## src/rtl/sa_pkg.sv

```systemverilog
// ---------------------------------------------------------------------------
// sa_pkg
// Shared definitions for the systolic-array sequencer slice: array geometry,
// BRAM widths, compute cycle counts, FSM states, scratch-pad (SP) word map and
// status codes, plus two small helpers used by the controller.
// ---------------------------------------------------------------------------
package sa_pkg;

  localparam int DIM    = 8;
  localparam int ADDR_W = 32;
  localparam int DATA_W = 32;
  localparam int OS_CYC = 3*DIM - 2;
  localparam int WS_CYC = 4*DIM - 2;

  // Width of a row/col index, and of a bound (1..DIM) or a job dimension field.
  localparam int IDX_W = $clog2(DIM);
  localparam int BND_W = IDX_W + 1;

  typedef enum logic [2:0] {
    S_IDLE,
    S_CFG,
    S_ERR,
    S_LOAD,
    S_CLR,
    S_RUN,
    S_STORE,
    S_DONE
  } state_e;

  localparam logic [ADDR_W-1:0] SP_START = 32'd0;
  localparam logic [ADDR_W-1:0] SP_MODE  = 32'd4;
  localparam logic [ADDR_W-1:0] SP_M     = 32'd8;
  localparam logic [ADDR_W-1:0] SP_K     = 32'd12;
  localparam logic [ADDR_W-1:0] SP_N     = 32'd16;
  localparam logic [ADDR_W-1:0] SP_STAT  = 32'd20;

  localparam logic [DATA_W-1:0] STAT_DONE = 32'd1;
  localparam logic [DATA_W-1:0] STAT_ERR  = 32'd2;

  localparam logic MODE_WS = 1'b0;
  localparam logic MODE_OS = 1'b1;

  // Byte address of element (r, c) in a row-major matrix with the given row
  // stride; the element index is scaled by 4 so bits [1:0] are always zero.
  function automatic logic [ADDR_W-1:0] elem_addr(input logic [IDX_W-1:0] r,
                                                  input logic [IDX_W-1:0] c,
                                                  input logic [BND_W-1:0] stride);
    logic [ADDR_W-1:0] lin;
    lin = ADDR_W'(r) * ADDR_W'(stride) + ADDR_W'(c);
    return lin << 2;
  endfunction

  // A job dimension is legal when it lies in 1..DIM.
  function automatic logic dim_ok(input logic [BND_W-1:0] v);
    return (v != '0) && (v <= BND_W'(DIM));
  endfunction

endpackage

```

## src/rtl/sa_ctrl_if.sv

```systemverilog
// ---------------------------------------------------------------------------
// sa_ctrl_if
// Bundles every bus the sequencer talks to:
//   SP port B  : sp_addr, sp_din, sp_we (out), sp_dout (in, 1-cycle latency)
//   A/W BRAMs  : a_addr, w_addr read addresses
//   operand RF : ld_we, ld_row, ld_col, ld_a_zero, ld_w_zero
//   array      : sa_mode, sa_clear, sa_run
//   O BRAM     : o_addr, o_we, o_row, o_col (result-mux select)
// master = sequencer side, slave = memory/array side.
// ---------------------------------------------------------------------------
interface sa_ctrl_if;
  import sa_pkg::*;

  logic [ADDR_W-1:0] sp_addr;
  logic [DATA_W-1:0] sp_dout;
  logic [DATA_W-1:0] sp_din;
  logic [3:0]        sp_we;

  logic [ADDR_W-1:0] a_addr;
  logic [ADDR_W-1:0] w_addr;

  logic              ld_we;
  logic [IDX_W-1:0]  ld_row;
  logic [IDX_W-1:0]  ld_col;
  logic              ld_a_zero;
  logic              ld_w_zero;

  logic              sa_mode;
  logic              sa_clear;
  logic              sa_run;

  logic [ADDR_W-1:0] o_addr;
  logic [3:0]        o_we;
  logic [IDX_W-1:0]  o_row;
  logic [IDX_W-1:0]  o_col;

  modport master (
    output sp_addr, sp_din, sp_we,
    input  sp_dout,
    output a_addr, w_addr,
    output ld_we, ld_row, ld_col, ld_a_zero, ld_w_zero,
    output sa_mode, sa_clear, sa_run,
    output o_addr, o_we, o_row, o_col
  );

  modport slave (
    input  sp_addr, sp_din, sp_we,
    output sp_dout,
    input  a_addr, w_addr,
    input  ld_we, ld_row, ld_col, ld_a_zero, ld_w_zero,
    input  sa_mode, sa_clear, sa_run,
    input  o_addr, o_we, o_row, o_col
  );

endinterface

```

## src/rtl/sa_idx_gen.sv

```systemverilog
// ---------------------------------------------------------------------------
// sa_idx_gen
// Row-major 2-D index counter. col runs 0..cols-1 inside row 0..rows-1.
// Ports:
//   clk, reset (async, active-low)
//   restart  : force the index back to (0,0); has priority over advance
//   advance  : step to the next element
//   rows/cols: bounds, 1..DIM
//   row/col  : current element
//   wrap     : high while advancing from the final element (index returns to 0)
// ---------------------------------------------------------------------------
module sa_idx_gen
  import sa_pkg::*;
(
  input  logic             clk,
  input  logic             reset,
  input  logic             restart,
  input  logic             advance,
  input  logic [BND_W-1:0] rows,
  input  logic [BND_W-1:0] cols,
  output logic [IDX_W-1:0] row,
  output logic [IDX_W-1:0] col,
  output logic             wrap
);

  logic last_col;
  logic last_row;

  assign last_col = ({1'b0, col} == cols - BND_W'(1));
  assign last_row = ({1'b0, row} == rows - BND_W'(1));
  assign wrap     = advance && last_col && last_row;

  always_ff @(posedge clk or negedge reset) begin
    if (!reset) begin
      row <= '0;
      col <= '0;
    end else if (restart) begin
      row <= '0;
      col <= '0;
    end else if (advance) begin
      if (last_col) begin
        col <= '0;
        row <= last_row ? '0 : row + IDX_W'(1);
      end else begin
        col <= col + IDX_W'(1);
      end
    end
  end

endmodule

```

## src/rtl/sa_ctrl.sv

```systemverilog
// ---------------------------------------------------------------------------
// sa_ctrl
// Job sequencer for the DIMxDIM systolic array. Polls the SP start word,
// reads mode/M/K/N, loads zero-padded A and W operands, clears and runs the
// array, writes the MxN result row-major to O BRAM and posts status in SP.
// Ports:
//   clk, reset (async, active-low)
//   bus  : sa_ctrl_if master (SP, A/W, operand RF, array, O BRAM)
//   busy : high whenever the FSM is not IDLE
//   err  : sticky illegal-config flag, cleared when the next job starts
// ---------------------------------------------------------------------------
module sa_ctrl
  import sa_pkg::*;
(
  input  logic      clk,
  input  logic      reset,
  sa_ctrl_if.master bus,
  output logic      busy,
  output logic      err
);

  state_e           state;
  state_e           state_nxt;
  logic [5:0]       cnt;
  logic             poll_ok;

  logic             mode_q;
  logic [BND_W-1:0] m_q;
  logic [BND_W-1:0] k_q;
  logic [BND_W-1:0] n_q;

  logic [BND_W-1:0] n_in;
  logic             start_seen;
  logic             cfg_ok;
  logic [5:0]       run_last;

  logic             ld_tail;
  logic             ld_issue;
  logic             ld_wrap;
  logic [IDX_W-1:0] ld_r;
  logic [IDX_W-1:0] ld_c;

  logic             st_adv;
  logic             st_wrap;
  logic [IDX_W-1:0] st_r;
  logic [IDX_W-1:0] st_c;

  logic             ld_we_q;
  logic [IDX_W-1:0] ld_row_q;
  logic [IDX_W-1:0] ld_col_q;
  logic             ld_a_zero_q;
  logic             ld_w_zero_q;

  logic             sp_dout_unused;

  assign sp_dout_unused = ^bus.sp_dout[DATA_W-1:BND_W];

  // The SP read data lags the address by a cycle, so the word seen in the
  // first IDLE cycle belongs to whatever the previous state addressed (after
  // DONE/ERR that can be a read-first copy of the start word being cleared).
  // Only trust sp_dout once IDLE has itself driven the poll address.
  assign start_seen = poll_ok && bus.sp_dout[0];

  // N arrives on sp_dout in the last CFG cycle, the same edge it is latched.
  assign n_in   = bus.sp_dout[BND_W-1:0];
  assign cfg_ok = dim_ok(m_q) && dim_ok(k_q) && dim_ok(n_in);

  assign run_last = (mode_q == MODE_OS) ? 6'(OS_CYC - 1) : 6'(WS_CYC - 1);

  assign ld_issue = (state == S_LOAD) && !ld_tail;
  assign st_adv   = (state == S_STORE);

  sa_idx_gen u_ld_idx (
    .clk     (clk),
    .reset   (reset),
    .restart (state != S_LOAD),
    .advance (ld_issue),
    .rows    (BND_W'(DIM)),
    .cols    (BND_W'(DIM)),
    .row     (ld_r),
    .col     (ld_c),
    .wrap    (ld_wrap)
  );

  sa_idx_gen u_st_idx (
    .clk     (clk),
    .reset   (reset),
    .restart (state != S_STORE),
    .advance (st_adv),
    .rows    (m_q),
    .cols    (n_q),
    .row     (st_r),
    .col     (st_c),
    .wrap    (st_wrap)
  );

  // State register plus a shared per-state cycle counter that restarts on
  // every state change (used by CFG, ERR, RUN and DONE).
  always_ff @(posedge clk or negedge reset) begin
    if (!reset) begin
      state   <= S_IDLE;
      cnt     <= '0;
      poll_ok <= 1'b0;
    end else begin
      state   <= state_nxt;
      cnt     <= (state_nxt != state || state == S_IDLE) ? '0 : cnt + 6'd1;
      poll_ok <= (state == S_IDLE);
    end
  end

  always_comb begin
    state_nxt = state;
    unique case (state)
      S_IDLE:  if (start_seen)       state_nxt = S_CFG;
      S_CFG:   if (cnt == 6'd4)      state_nxt = cfg_ok ? S_LOAD : S_ERR;
      S_ERR:   if (cnt == 6'd1)      state_nxt = S_IDLE;
      S_LOAD:  if (ld_tail)          state_nxt = S_CLR;
      S_CLR:                         state_nxt = S_RUN;
      S_RUN:   if (cnt == run_last)  state_nxt = S_STORE;
      S_STORE: if (st_wrap)          state_nxt = S_DONE;
      S_DONE:  if (cnt == 6'd1)      state_nxt = S_IDLE;
      default:                       state_nxt = S_IDLE;
    endcase
  end

  // Job registers: CFG cycle n captures the word addressed in cycle n-1.
  always_ff @(posedge clk or negedge reset) begin
    if (!reset) begin
      mode_q <= MODE_WS;
      m_q    <= '0;
      k_q    <= '0;
      n_q    <= '0;
    end else if (state == S_CFG) begin
      unique case (cnt)
        6'd1:    mode_q <= bus.sp_dout[0];
        6'd2:    m_q    <= bus.sp_dout[BND_W-1:0];
        6'd3:    k_q    <= bus.sp_dout[BND_W-1:0];
        6'd4:    n_q    <= n_in;
        default: ;
      endcase
    end
  end

  always_ff @(posedge clk or negedge reset) begin
    if (!reset) begin
      err <= 1'b0;
    end else if (state == S_IDLE && start_seen) begin
      err <= 1'b0;
    end else if (state == S_ERR) begin
      err <= 1'b1;
    end
  end

  // LOAD issues DIM*DIM reads, then spends one tail cycle so the last
  // element's register-file write (one cycle behind the address) lands.
  // The write strobe and its index/padding flags are delayed to match the
  // BRAM read latency.
  always_ff @(posedge clk or negedge reset) begin
    if (!reset) begin
      ld_tail     <= 1'b0;
      ld_we_q     <= 1'b0;
      ld_row_q    <= '0;
      ld_col_q    <= '0;
      ld_a_zero_q <= 1'b0;
      ld_w_zero_q <= 1'b0;
    end else begin
      if (state != S_LOAD) begin
        ld_tail <= 1'b0;
      end else if (ld_wrap) begin
        ld_tail <= 1'b1;
      end
      ld_we_q     <= ld_issue;
      ld_row_q    <= ld_issue ? ld_r : '0;
      ld_col_q    <= ld_issue ? ld_c : '0;
      ld_a_zero_q <= ld_issue && !(({1'b0, ld_r} < m_q) && ({1'b0, ld_c} < k_q));
      ld_w_zero_q <= ld_issue && !(({1'b0, ld_r} < k_q) && ({1'b0, ld_c} < n_q));
    end
  end

  // SP port: IDLE polls the start word, CFG walks the job words, and
  // ERR/DONE write the status word then clear the start word.
  always_comb begin
    bus.sp_addr = SP_START;
    bus.sp_din  = '0;
    bus.sp_we   = 4'h0;
    unique case (state)
      S_CFG: begin
        unique case (cnt)
          6'd0:    bus.sp_addr = SP_MODE;
          6'd1:    bus.sp_addr = SP_M;
          6'd2:    bus.sp_addr = SP_K;
          6'd3:    bus.sp_addr = SP_N;
          default: bus.sp_addr = SP_START;
        endcase
      end
      S_ERR, S_DONE: begin
        bus.sp_we = 4'hF;
        if (cnt == 6'd0) begin
          bus.sp_addr = SP_STAT;
          bus.sp_din  = (state == S_ERR) ? STAT_ERR : STAT_DONE;
        end
      end
      default: ;
    endcase
  end

  // Operand fetch, array control and result write-back.
  always_comb begin
    bus.a_addr    = ld_issue ? elem_addr(ld_r, ld_c, k_q) : '0;
    bus.w_addr    = ld_issue ? elem_addr(ld_r, ld_c, n_q) : '0;
    bus.ld_we     = ld_we_q;
    bus.ld_row    = ld_row_q;
    bus.ld_col    = ld_col_q;
    bus.ld_a_zero = ld_a_zero_q;
    bus.ld_w_zero = ld_w_zero_q;
    bus.sa_mode   = mode_q;
    bus.sa_clear  = (state == S_CLR);
    bus.sa_run    = (state == S_RUN);
    bus.o_addr    = st_adv ? elem_addr(st_r, st_c, n_q) : '0;
    bus.o_we      = st_adv ? 4'hF : 4'h0;
    bus.o_row     = st_adv ? st_r : '0;
    bus.o_col     = st_adv ? st_c : '0;
  end

  assign busy = (state != S_IDLE);

endmodule

```

## src/flat_wrapper.sv

```systemverilog
// flat-port wrapper written by rule: the top's interface ports become plain ports
module sa_ctrl_flat import sa_pkg::*;
  (clk, reset, busy, err, bus_sp_addr, bus_sp_din, bus_sp_we, bus_sp_dout, bus_a_addr, bus_w_addr, bus_ld_we, bus_ld_row, bus_ld_col, bus_ld_a_zero, bus_ld_w_zero, bus_sa_mode, bus_sa_clear, bus_sa_run, bus_o_addr, bus_o_we, bus_o_row, bus_o_col);
  sa_ctrl_if bus_i ();
  input  logic clk;
  input  logic reset;
  output logic busy;
  output logic err;
  output wire logic [$bits(bus_i.sp_addr)-1:0] bus_sp_addr;
  output wire logic [$bits(bus_i.sp_din)-1:0] bus_sp_din;
  output wire logic [$bits(bus_i.sp_we)-1:0] bus_sp_we;
  input wire logic [$bits(bus_i.sp_dout)-1:0] bus_sp_dout;
  output wire logic [$bits(bus_i.a_addr)-1:0] bus_a_addr;
  output wire logic [$bits(bus_i.w_addr)-1:0] bus_w_addr;
  output wire logic [$bits(bus_i.ld_we)-1:0] bus_ld_we;
  output wire logic [$bits(bus_i.ld_row)-1:0] bus_ld_row;
  output wire logic [$bits(bus_i.ld_col)-1:0] bus_ld_col;
  output wire logic [$bits(bus_i.ld_a_zero)-1:0] bus_ld_a_zero;
  output wire logic [$bits(bus_i.ld_w_zero)-1:0] bus_ld_w_zero;
  output wire logic [$bits(bus_i.sa_mode)-1:0] bus_sa_mode;
  output wire logic [$bits(bus_i.sa_clear)-1:0] bus_sa_clear;
  output wire logic [$bits(bus_i.sa_run)-1:0] bus_sa_run;
  output wire logic [$bits(bus_i.o_addr)-1:0] bus_o_addr;
  output wire logic [$bits(bus_i.o_we)-1:0] bus_o_we;
  output wire logic [$bits(bus_i.o_row)-1:0] bus_o_row;
  output wire logic [$bits(bus_i.o_col)-1:0] bus_o_col;
  assign bus_sp_addr = bus_i.sp_addr;
  assign bus_sp_din = bus_i.sp_din;
  assign bus_sp_we = bus_i.sp_we;
  assign bus_i.sp_dout = bus_sp_dout;
  assign bus_a_addr = bus_i.a_addr;
  assign bus_w_addr = bus_i.w_addr;
  assign bus_ld_we = bus_i.ld_we;
  assign bus_ld_row = bus_i.ld_row;
  assign bus_ld_col = bus_i.ld_col;
  assign bus_ld_a_zero = bus_i.ld_a_zero;
  assign bus_ld_w_zero = bus_i.ld_w_zero;
  assign bus_sa_mode = bus_i.sa_mode;
  assign bus_sa_clear = bus_i.sa_clear;
  assign bus_sa_run = bus_i.sa_run;
  assign bus_o_addr = bus_i.o_addr;
  assign bus_o_we = bus_i.o_we;
  assign bus_o_row = bus_i.o_row;
  assign bus_o_col = bus_i.o_col;
  sa_ctrl u_core (.clk(clk), .reset(reset), .bus(bus_i), .busy(busy), .err(err));
endmodule
```

## config.mk

```make
export PLATFORM = asap7
export DESIGN_NAME = sa_ctrl_flat
export DESIGN_NICKNAME = d
export VERILOG_FILES = /design/src/rtl/sa_pkg.sv /design/src/rtl/sa_ctrl_if.sv /design/src/rtl/sa_idx_gen.sv /design/src/rtl/sa_ctrl.sv /design/src/flat_wrapper.sv
export SDC_FILE = /design/constraint.sdc
export NUM_CORES = 1
export LEC_CHECK = 0
export BUFFER_PORTS_ARGS = -buffer_cell BUFx2_ASAP7_75t_R
export CAP_MARGIN = 20
export CORE_MARGIN = 1.2
export CORE_UTILIZATION = 53
export CORNER = WC
export CTS_CLUSTER_DIAMETER = 15
export DETAILED_ROUTE_END_ITERATION = 16
export PLACE_DENSITY = 0.86
export SLEW_MARGIN = 0
export SYNTH_ARGS = -nofsm -noshare
export SYNTH_HDL_FRONTEND = slang
export SYNTH_SLANG_ARGS = --single-unit
```

## constraint.sdc

```tcl
# times in ps, capacitances in fF
create_clock -name clk -period 1780 [get_ports clk]
set_input_delay 0 -clock clk [delete_from_list [all_inputs] [get_ports clk]]
set_output_delay 0 -clock clk [all_outputs]
set_load 3 [all_outputs]
```

==> metrics.csv, run 1 <==
stage,metric,value,unit
clocking,TritonCTS Buffers,5,
critical_path,arrival time worst endpoint,861,ps
sta,RSZ-0062 raised after global routing,false,
sta,setup_tns,0,ps
sta,Max Fclk,1160,MHz
synth,XOR/XNOR Fraction of Synth Area,0.0830,
detailed_routing,M4 Wirelength,163,um
sta,setup ws final,919,ps
critical_path,"Req. time, crit path",1780,ps
synth,Synth Area per Inst,0.115,sq um
critical_path,critical path cell sequence,"BUFx2, NOR2x1, FAx1, FAx1, INVx1, FAx1, FAx1, FAx1, XOR2x2, AND2x2, BUFx2",
clocking,Worst-Skew Late Latency,82,ps
critical_path,r2r startpoint,u_core.state[1],
detailed_routing,drt drc,0,
placed_design,Placer Congestion,0.556,
synth,synthesized cell area,69.9,sq um
critical_path,worst path bufs/invs,3,
placed_design,Port Buf Inserts,59,
outcome,status,"complete, no violations",
synth,main combinational cell family by area after synthesis,simple AND/OR/NAND/NOR gates,
synth,Yosys top cell area share,0.250,
synth,largest cells by area after synthesis,"DFFASRHQNx1 25%, BUFx2 18%, NOR2x1 6.4%",
clocking,maximum clock path buffer count,2,
synth,sequential share of the synthesized area,0.250,
power,Power Total,0.107,mW
critical_path,CP max stage delay,146,ps
clocking,Worst-path clk slew,38,ps
synth,Synth cell types,46,
die,die height,13.9,um
detailed_routing,First DRT Iteration DRCs,101,
detailed_routing,1st-pass router iterations,4,
placed_design,dpl hpwl,1070,um
global_route,largest net degree at the start of global routing,38,
clocking,Resize count post-CTS,0,
finish,Syn-to-layout area delta,3.61,%
synth,Post-Synthesis Cells,608,
die,IO Count,222,
critical_path,crit end category,output port,
sta,Least-Margin Pin Slew,248,ps
synth,Async SR Flop Fraction,1.00,
critical_path,slowest library cell on the worst path,DFFASRHQNx1,
detailed_routing,DRT M2 WL,438,um
die,Starting Density,0.554,
synth,"area leader, netlist",DFFASRHQNx1,
critical_path,"Max FO, Critical Path",11,
finish,layout cell share with drive strength beyond 1,0.300,
clocking,CTS tree,done,
global_route,GRT Overall Usage,0.0819,
die,Die ar.,193,sq um
detailed_routing,M3 Routed Length,627,um
detailed_routing,Routed wire per std cell,1.71,um
sta,Tcrit/Tclk final,0.484,
synth,Ys Warns,1,
global_route,number of global-route vias before repair,4492,
sta,min Tclk post-route,861,ps
global_route,Overflow after GRT,0,
die,Die Width,13.9,um
die,# rows,41,
sta,Slew Limit Fails,0,
clocking,root buf cell,BUFx4,
critical_path,crit start category,register,
detailed_routing,Final ANT Viol Nets,0,
clocking,Num Clock Sinks,46,
sta,hold slack,6.95,ps
finish,nets,736,
power,LEAKAGE,802,nW
clocking,H-tree lvl count,2,
power,PD cells,1480,nW/um^2
sta,Final setup viols,0,
hold_path,worst min-delay path category,primary input to asynchronous set/reset pin,
sta,Rel. slew slack,0.226,
finish,Final Core Density,0.574,
synth,number of synthesized register bits,46,
detailed_routing,Detailed Route WL,1320,um
detailed_routing,vias per inst,6.19,
detailed_routing,vias,4756,
global_route,first-pass GRT wire length,2130,um
synth,adder-cell area share of the yosys netlist,0.0739,
sta,Final Hold Fails,0,
die,core area,126,sq um
sta,Worst Skew,5.81,ps
synth,ys flop type,DFFASRHQNx1,
critical_path,crit path from,u_core.u_ld_idx.row[0],
critical_path,crit path kind,register to output port,
placed_design,dpl ws,1010,ps
power,Worst VDD drop,0.548,mV
flow_run,Max-cap violations,0,
critical_path,"CP delay by family, top",adder cells,
finish,Diodes inserted,0,
critical_path,most frequent CP cell,FAx1,
synth,post-synthesis compound-gate area fraction,0.0976,
synth,area share of and/or/nand/nor cells after synthesis,0.267,
-- repair_timing --
action                    in CTS  in global routing
hold endpoints to repair      22                  0
setup buffers                  0                  0
hold buffers                  12                  0
-- cell families after synthesis --
logic type	Yosys count
adders and majority gates	31
buffers and inverters	229
DFF	46
other	2
and+or+nand+nor	202
AOI/OAI and AO/OA	62
xor gates and xnor gates	36
-- synthesized netlist by cell type (2+ instances only) --
| cell | instances |
|---|---|
| AOI21x1 | 5 |
| INVx1 | 48 |
| NAND2x1 | 25 |
| BUFx4f | 3 |
| NOR2x1 | 51 |
| NOR2x2 | 3 |
| OA211x2 | 3 |
| AND2x2 | 30 |
| BUFx3 | 3 |
| OR3x1 | 23 |
| AND3x1 | 27 |
| OR2x2 | 17 |
| XNOR2x2 | 22 |
| OA33x2 | 3 |
| AO22x1 | 3 |
| FAx1 | 15 |
| AO32x1 | 2 |
| AO21x1 | 25 |
| BUFx2 | 168 |
| AND2x4 | 2 |
| MAJx2 | 16 |
| AO221x1 | 2 |
| AND3x2 | 4 |
| BUFx6f | 4 |
| OR5x1 | 2 |
| XOR2x2 | 12 |
| AND4x1 | 5 |
| OR4x1 | 7 |
| XNOR2x1 | 2 |
| DFFASRHQNx1 | 46 |
| OA21x2 | 7 |
| OAI21x1 | 9 |
-- metal layers --
layer  vias to the layer above  GRT usage  share of wire
M7                           -          0              0
M4                         114     0.0290           0.12
M5                           0     0.0286          0.066
M1                        1733          -              -
M6                           0          0              0
M3                         413      0.162           0.48
M2                        2496      0.182           0.33
-- metrics by stage --
stage / cell area [sq um] / instances
floorplan: 77.7 / 786
global placement: 70.8 / 750
detailed placement: 70.8 / 750
CTS: 72.4 / 768
global route: 72.4 / 768
finish: 72.4 / 768
-- sequential cells by signal (all words and copies together), names as in the netlist --
signal,count
u_core.n_q,4
u_core.bus.ld_a_zero,1
u_core.k_q,4
u_core.err,1
u_core.ld_tail,1
u_core.u_st_idx.col,3
u_core.state,3
u_core.bus.ld_we,1
u_core.m_q,4
u_core.bus.ld_w_zero,1
u_core.bus.ld_row,3
u_core.cnt,6
u_core.u_ld_idx.col,3
u_core.u_st_idx.row,3
u_core.poll_ok,1
u_core.bus.sa_mode,1
u_core.u_ld_idx.row,3
u_core.bus.ld_col,3
-- where the power goes --
part / internal [mW] / switching [mW]
sequential: 0.0249 / 0.0142
combinational: 0.0265 / 0.0284
clock: 0.00547 / 0.00707
-- worst paths after layout --
kind / to / slack (ps) / cells past startpoint
worst max-delay path: bus_a_addr[7] / 919 / 11
worst min-delay path: u_core.cnt[0] / 7 / 5
worst max register to register: u_core.cnt[4] / 1133 / 8
worst min register to register: u_core.err / 101 / 2
max in group asynchronous: u_core.bus.ld_we / 1663 / 5
min in group clk: u_core.m_q[1] / 9 / 4
-- placed cells by master, fill, tap and decap left out, types with 4 or more instances in the layout --
cell type      n
OA21x2         7
BUFx4          5
AND3x1        27
OR2x2         17
AND4x1         5
TIEHIx1       46
MAJx2         16
AND3x2         4
OR4x1          7
INVx1         48
DFFASRHQNx1   46
TIELOx1      134
AND2x2        30
XOR2x2        12
XNOR2x2       22
AOI21x1        5
BUFx2         74
OR3x1         23
FAx1          15
AO21x1        25
NAND2x1       25
OAI21x1        9
NOR2x1        51
-- worst register-to-register path, stage by stage, from the launching register on --
cell         delay [ps]
DFFASRHQNx1         163
NOR2x2               61
AND2x4               51
NAND2x2              44
INVx2                66
OR4x1                76
AO31x2               39
AOI221x1             57
AND3x2               65
-- area by class of cell --
type / instances / area (sq um)
repair buffers: 74 / 5.39
clock buffers: 6 / 0.685
well taps: 82 / 2.39
tie cells: 180 / 7.87
flip-flops and latches: 46 / 17.4
fillers: 705 / 53.7
inverters: 49 / 2.16
multi-input cells: 331 / 36.5
(Power assumes the default switching activity.)
==> run 2: changes to the inputs <==
ABC_AREA = 1   (was unset)
CORE_UTILIZATION = 46   (was 53)
PLACE_DENSITY = 0.79   (was 0.86)
clock period = 700 ps   (was 1780 ps; I/O delays follow)
==> run 2 against run 1 <==
Critical path type unchanged. The run now ends with negative setup slack unresolved. Hold slack worse by 5.2 ps. Design area is 6.6% higher. Area after synthesis is 1.1% higher. Power grew to 2.7 times the previous value.
==> metrics.csv, run 2 <==
stage,metric,value,unit,change
detailed_routing,M4 Wirelength,179,um,was 163 um
synth,Yosys top cell area share,0.247,,was 0.250
critical_path,"Req. time, crit path",700,ps,was 1780 ps
die,Die ar.,219,sq um,was 193 sq um
sta,setup ws final,-20.6,ps,was 919 ps
sta,Slew Limit Fails,0,,unchanged
clocking,root buf cell,BUFx4,,unchanged
critical_path,CP max stage delay,121,ps,was 146 ps
die,Die Width,14.8,um,was 13.9 um
global_route,number of global-route vias before repair,4491,,"was 4,492"
detailed_routing,Final ANT Viol Nets,0,,unchanged
critical_path,critical path cell sequence,"NOR2x1, FAx1, FAx1, INVx1, FAx1, FAx1, FAx1, AND2x2, BUFx6f",,"was BUFx2, NOR2x1, FAx1, FAx1, INVx1, FAx1, FAx1, FAx1, XOR2x2, AND2x2, BUFx2"
power,Worst VDD drop,1.43,mV,was 0.548 mV
clocking,CTS tree,done,,unchanged
sta,min Tclk post-route,721,ps,
critical_path,slowest library cell on the worst path,DFFASRHQNx1,,unchanged
synth,largest cells by area after synthesis,"DFFASRHQNx1 25%, BUFx2 16%, XOR2x2 7.9%",,"was DFFASRHQNx1 25%, BUFx2 18%, NOR2x1 6.4%"
synth,synth cell count leaders,"153 x BUFx2, 69 x INVx1, 58 x NOR2x1, 51 x NAND2x1, 46 x DFFASRHQNx1",,"was 168 x BUFx2, 51 x NOR2x1, 48 x INVx1, 46 x DFFASRHQNx1, 30 x AND2x2"
synth,top-count cell post-synth,BUFx2,,unchanged
die,Starting Density,0.473,,was 0.554
sta,Tcrit/Tclk final,1.03,,
synth,"area leader, netlist",DFFASRHQNx1,,unchanged
finish,Biggest register,u_core.cnt,,unchanged
clocking,Num Clock Sinks,46,,unchanged
clocking,TritonCTS Buffers,5,,unchanged
clocking,Worst-path clk slew,36,ps,was 38 ps
critical_path,crit path kind,register to output port,,unchanged
placed_design,Port Buf Inserts,59,,unchanged
detailed_routing,DRT M2 WL,437,um,was 438 um
critical_path,"CP delay by family, top",adder cells,,unchanged
detailed_routing,1st-pass router iterations,3,,was 4
sta,setup_tns,-98.2,ps,was 0 ps
sta,Least-Margin Pin Slew,162,ps,was 248 ps
critical_path,reg2reg end,u_core.cnt[0],,was u_core.cnt[4]
detailed_routing,M3 Routed Length,562,um,was 627 um
finish,layout cell share with drive strength beyond 1,0.289,,was 0.300
critical_path,worst path bufs/invs,2,,was 3
detailed_routing,Detailed Route WL,1300,um,was 1320 um
die,IO Count,222,,unchanged
finish,nets,791,,was 736
hold_path,worst min-delay path category,primary input to register,,was primary input to asynchronous set/reset pin
clocking,maximum clock path buffer count,2,,unchanged
outcome,failing checks,negative setup slack,,
synth,ys flop type,DFFASRHQNx1,,unchanged
synth,Post-Synthesis Cells,622,,was 608
synth,number of synthesized register bits,46,,unchanged
finish,"commonest non-fill, non-tap cell in the layout",TIELOx1,,unchanged
critical_path,R2R Setup Slk,163,ps,was 1133 ps
die,# rows,45,,was 41
finish,Syn-to-layout area delta,9.22,%,was 3.61%
sta,Final Hold Fails,0,,unchanged
critical_path,"Max FO, Critical Path",4,,was 11
die,die height,14.8,um,was 13.9 um
detailed_routing,vias per inst,5.59,,was 6.19
synth,Async SR Flop Fraction,1.00,,unchanged
critical_path,crit end category,output port,,unchanged
detailed_routing,Routed wire per std cell,1.56,um,was 1.71 um
synth,sequential share of the synthesized area,0.247,,was 0.250
detailed_routing,First DRT Iteration DRCs,57,,was 101
placed_design,Placer Congestion,0.574,,was 0.556
synth,Ys Warns,1,,unchanged
critical_path,most frequent CP cell,FAx1,,unchanged
critical_path,CP endpoint,bus_a_addr[6],,was bus_a_addr[7]
global_route,Overflow after GRT,0,,unchanged
sta,Rel. slew slack,0.494,,was 0.226
outcome,status,"complete, but fails checks",,"was complete, no violations"
placed_design,dpl cell area,74.0,sq um,was 70.8 sq um
placed_design,dpl hpwl,1090,um,was 1070 um
synth,Synth Area per Inst,0.114,sq um,was 0.115 sq um
global_route,largest net degree at the start of global routing,24,,was 38
sta,Max Fclk,1390,MHz,
critical_path,arrival time worst endpoint,721,ps,was 861 ps
critical_path,reg2reg path depth,8,,unchanged
synth,Synth cell types,38,,was 46
finish,most frequent cells in the layout,"134 x TIELOx1, 87 x BUFx2, 69 x INVx1",,"was 134 x TIELOx1, 74 x BUFx2, 51 x NOR2x1"
sta,RSZ-0062 raised after global routing,true,,was false
clocking,Worst-Skew Late Latency,82,ps,about the same
global_route,first-pass GRT wire length,1970,um,was 2130 um
clocking,H-tree lvl count,2,,unchanged
critical_path,crit path from,u_core.u_ld_idx.row[2],,was u_core.u_ld_idx.row[0]
finish,max reg flops,6,,unchanged
critical_path,r2r startpoint,u_core.state[1],,unchanged
sta,Worst Skew,5.60,ps,was 5.81 ps
die,core area,150,sq um,was 126 sq um
finish,Final Core Density,0.516,,was 0.574
finish,Final Cell Area,77.2,sq um,was 72.4 sq um
critical_path,cell depth of the worst setup path,9,,was 11
detailed_routing,vias,4644,,"was 4,756"
flow_run,Max-cap violations,0,,unchanged
synth,synthesized cell area,70.7,sq um,was 69.9 sq um
critical_path,crit start category,register,,unchanged
detailed_routing,drt drc,0,,unchanged
power,LEAKAGE,896,nW,was 802 nW
power,PD cells,3720,nW/um^2,was 1480 nW/um^2
finish,Diodes inserted,0,,unchanged
global_route,GRT Overall Usage,0.0691,,was 0.0819
sta,Final setup viols,7,,was 0
==> run 2: metrics by stage <==
stage	hold slack (ps)	worst slack, ps	instances	total power [mW]
after floorplan	-28.2	75.5	800	0.245
after global placement	35.9	29.7	799	0.248
after detailed placement	36.3	25.2	799	0.249
after CTS	1.24	-35.8	825	0.283
after global routing	2.34	-53.5	831	0.299
final	1.76	-20.6	831	0.287
==> run 2: area by class of cell <==
cell class	instances	area [sq um]
fill	851	72.4
multi-input combinational	334	37.3
sequential	46	17.4
timing repair buffer	100	7.89
tie	180	7.87
inverter	75	3.43
tap	90	2.62
clock buffer	6	0.685
==> run 2: how the worst min path moves through the flow <==
| stage | start | to | slack, ps | cells after the start |
|---|---|---|---|---|
| 6_report | bus_sp_dout[2] | u_core.n_q[2] | 2 | 4 |
| 5_1_grt | bus_sp_dout[2] | u_core.n_q[2] | 2 | 4 |
| 4_1_cts | bus_sp_dout[2] | u_core.n_q[2] | 1 | 4 |
| 3_5_place_dp | reset | u_core.bus.ld_col[0] | 36 | 1 |
| 2_1_floorplan | reset | u_core.bus.ld_a_zero | -28 | 0 |
| 3_3_place_gp | reset | u_core.bus.ld_col[0] | 36 | 1 |
==> run 2: cell families (layout without fill, tap and decap cells) <==
| group | count (synthesis) | after routing | synth area share |
|---|---|---|---|
| buffers and inverters | 240 | 181 | 0.225 |
| and+or+nand+nor | 193 | 193 | 0.262 |
| AOI/OAI and AO/OA | 82 | 82 | 0.124 |
| DFF | 46 | 46 | 0.247 |
| xor gates and xnor gates | 39 | 39 | 0.0885 |
| adders and majority gates | 20 | 20 | 0.0526 |
| other | 2 | 180 | 0.00124 |
==> run 2: where the power goes <==
group | leakage, nW | internal (mW) | switching [mW]
sequential | 93.4 | 0.0647 | 0.0194
clock | 11.6 | 0.0139 | 0.0179
combinational | 791 | 0.0646 | 0.106
==> run 2: timing repair <==
item                                    4_1_cts  5_1_grt
pin swaps                                    26       12
endpoints found under the setup margin       12       11
hold endpoints to repair                     36        0
setup buffers                                 8        6
hold buffers                                 12        0
resized for setup                            15        1
==> run 2: worst min-delay path, cell delays in order <==
cell    delay, ps
BUFx2          23
BUFx2          30
AND3x1         27
AO21x1         27
==> run 2: layer usage <==
metal  track usage  share of wire  vias up
M7               0              0        -
M6               0              0        0
M5          0.0351          0.092        2
M4          0.0329           0.14      123
M3           0.130           0.43      330
M2           0.142           0.34     2391
M1               -              -     1798
==> run 3: changes to the inputs <==
TNS_END_PERCENT = 1   (was unset)
==> run 3 against run 2 <==
Maximum frequency about the same. Design area down 1.2%. First-iteration DRC count up 60%. The run still ends with negative setup slack unresolved. Sequential power up 2%. Critical endpoint unchanged. Power down 1.6%. Utilization down 0.60 points.
==> metrics.csv, run 3 (same netlist as run 2, synthesis figures left out) <==
stage,metric,value,unit,change
clocking,Worst-Skew Late Latency,82,ps,about the same
hold_path,Hold Crit Depth,4,,unchanged
critical_path,crit end category,output port,,unchanged
sta,Max Fclk,1390,MHz,about the same
finish,max reg flops,6,,unchanged
sta,setup_tns,-108,ps,was -98.2 ps
sta,RSZ-0062 raised after global routing,true,,unchanged
sta,Worst Skew,5.46,ps,was 5.60 ps
sta,setup ws final,-21.0,ps,was -20.6 ps
sta,Least-Margin Pin Slew,161,ps,was 162 ps
placed_design,dpl hpwl,1090,um,unchanged
critical_path,crit path kind,register to output port,,unchanged
critical_path,"Max FO, Critical Path",4,,unchanged
sta,min Tclk post-route,721,ps,about the same
finish,Biggest register,u_core.cnt,,unchanged
placed_design,dpl cell area,74.0,sq um,unchanged
clocking,Num Clock Sinks,46,,unchanged
clocking,Worst-path clk slew,37,ps,was 36 ps
die,IO Count,222,,unchanged
detailed_routing,Detailed Route WL,1280,um,was 1300 um
critical_path,slowest library cell on the worst path,DFFASRHQNx1,,unchanged
global_route,number of global-route vias before repair,4469,,"was 4,491"
critical_path,reg2reg path depth,8,,unchanged
sta,Rel. slew slack,0.496,,was 0.494
critical_path,crit start category,register,,unchanged
placed_design,dpl ws,25.2,ps,unchanged
finish,Diodes inserted,0,,unchanged
finish,Final Cell Area,76.3,sq um,was 77.2 sq um
critical_path,"Req. time, crit path",700,ps,about the same
die,Die ar.,219,sq um,unchanged
detailed_routing,Final ANT Viol Nets,0,,unchanged
critical_path,critical path cell sequence,"NOR2x1, FAx1, FAx1, INVx1, FAx1, FAx1, FAx1, AND2x2, BUFx6f",,unchanged
finish,most frequent cells in the layout,"134 x TIELOx1, 83 x BUFx2, 69 x INVx1",,"was 134 x TIELOx1, 87 x BUFx2, 69 x INVx1"
placed_design,Placer Congestion,0.574,,unchanged
critical_path,CP max stage delay,121,ps,about the same
die,Starting Density,0.473,,unchanged
die,# rows,45,,unchanged
clocking,maximum clock path buffer count,2,,unchanged
power,Power Total,0.283,mW,was 0.287 mW
finish,"commonest non-fill, non-tap cell in the layout",TIELOx1,,unchanged
outcome,status,"complete, but fails checks",,unchanged
sta,Final Hold Fails,0,,unchanged
clocking,CTS tree,done,,unchanged
global_route,first-pass GRT wire length,1970,um,about the same
global_route,GRT Overall Usage,0.0689,,was 0.0691
power,LEAKAGE,869,nW,was 896 nW
global_route,Overflow after GRT,0,,unchanged
detailed_routing,Routed wire per std cell,1.55,um,was 1.56 um
clocking,root buf cell,BUFx4,,unchanged
detailed_routing,1st-pass router iterations,3,,unchanged
die,Die Width,14.8,um,unchanged
detailed_routing,drt drc,0,,unchanged
detailed_routing,vias,4567,,"was 4,644"
critical_path,arrival time worst endpoint,721,ps,about the same
finish,nets,782,,was 791
detailed_routing,vias per inst,5.56,,was 5.59
sta,Final setup viols,8,,was 7
hold_path,worst min-delay path category,primary input to register,,unchanged
placed_design,Port Buf Inserts,59,,unchanged
outcome,failing checks,negative setup slack,,unchanged
die,die height,14.8,um,unchanged
power,Worst VDD drop,1.42,mV,was 1.43 mV
clocking,H-tree lvl count,2,,unchanged
clocking,TritonCTS Buffers,5,,unchanged
sta,Slew Limit Fails,0,,unchanged
power,PD cells,3700,nW/um^2,was 3720 nW/um^2
global_route,largest net degree at the start of global routing,24,,unchanged
die,core area,150,sq um,unchanged
finish,Syn-to-layout area delta,7.94,%,was 9.22%
detailed_routing,First DRT Iteration DRCs,91,,was 57
flow_run,Max-cap violations,0,,unchanged
critical_path,most frequent CP cell,FAx1,,unchanged
finish,layout cell share with drive strength beyond 1,0.280,,was 0.289
sta,Tcrit/Tclk final,1.03,,about the same
==> run 3: changes by cell type in the layout (fill, tap and decap cells not counted), sizes merged <==
cell	previous run	this run
BUF	106	97
==> run 3: what timing repair did <==
item	in CTS	in global routing
hold buffers	12	0
endpoints found under the setup margin	12	11
resized for setup	10	1
pin swaps	19	5
endpoints found under the hold margin	36	0
setup buffers	5	0
==> run 3: final timing paths <==
path / from / endpoint / slack (ps)
max in group asynchronous: reset / u_core.u_st_idx.col[1] / 647
setup reg to reg: u_core.state[1] / u_core.cnt[0] / 162
min in group asynchronous: reset / u_core.bus.ld_col[0] / 6
hold / removal: bus_sp_dout[2] / u_core.n_q[2] / 2
hold reg to reg: u_core.err / u_core.err / 84
setup / recovery: u_core.u_ld_idx.row[2] / bus_a_addr[6] / -21
==> run 3: critical path: cells and delay by family, from the launching register on <==
kind / cells / cell delay (ps)
AND/OR/NAND/NOR: 2 / 76
adder cells (fa/ha/maj): 5 / 386
flip-flops: 1 / 121
buffers and inverters: 2 / 56
==> run 3: metrics by stage <==
stage / cells / utilization / hold WS (ps)
after CTS: 822 / 0.510 / 1.24
after floorplan: 800 / - / -28.2
after detailed placement: 799 / 0.495 / 36.3
after global placement: 799 / 0.495 / 35.9
after global routing: 822 / 0.510 / 2.34
final: 822 / 0.510 / 1.89
==> run 3: report_power, final <==
part	switching, mW	internal (mW)
clock	0.0180	0.0139
sequential	0.0210	0.0647
combinational	0.103	0.0614
==> run 3: layout make-up <==
class / count / area (sq um)
Tie cell: 180 / 7.87
Inverter: 75 / 3.43
Sequential cell: 46 / 17.4
Fill cell: 853 / 73.3
Tap cell: 90 / 2.62
Multi-Input combinational cell: 334 / 37.3
Timing Repair Buffer: 91 / 6.98
Clock buffer: 6 / 0.685
==> run 3: layer usage <==
metal | global-route usage | routed length (um)
M2 | 0.142 | 425
M3 | 0.129 | 549
M4 | 0.0331 | 182
M5 | 0.0351 | 120
M6 | 0 | 0
M7 | 0 | 0
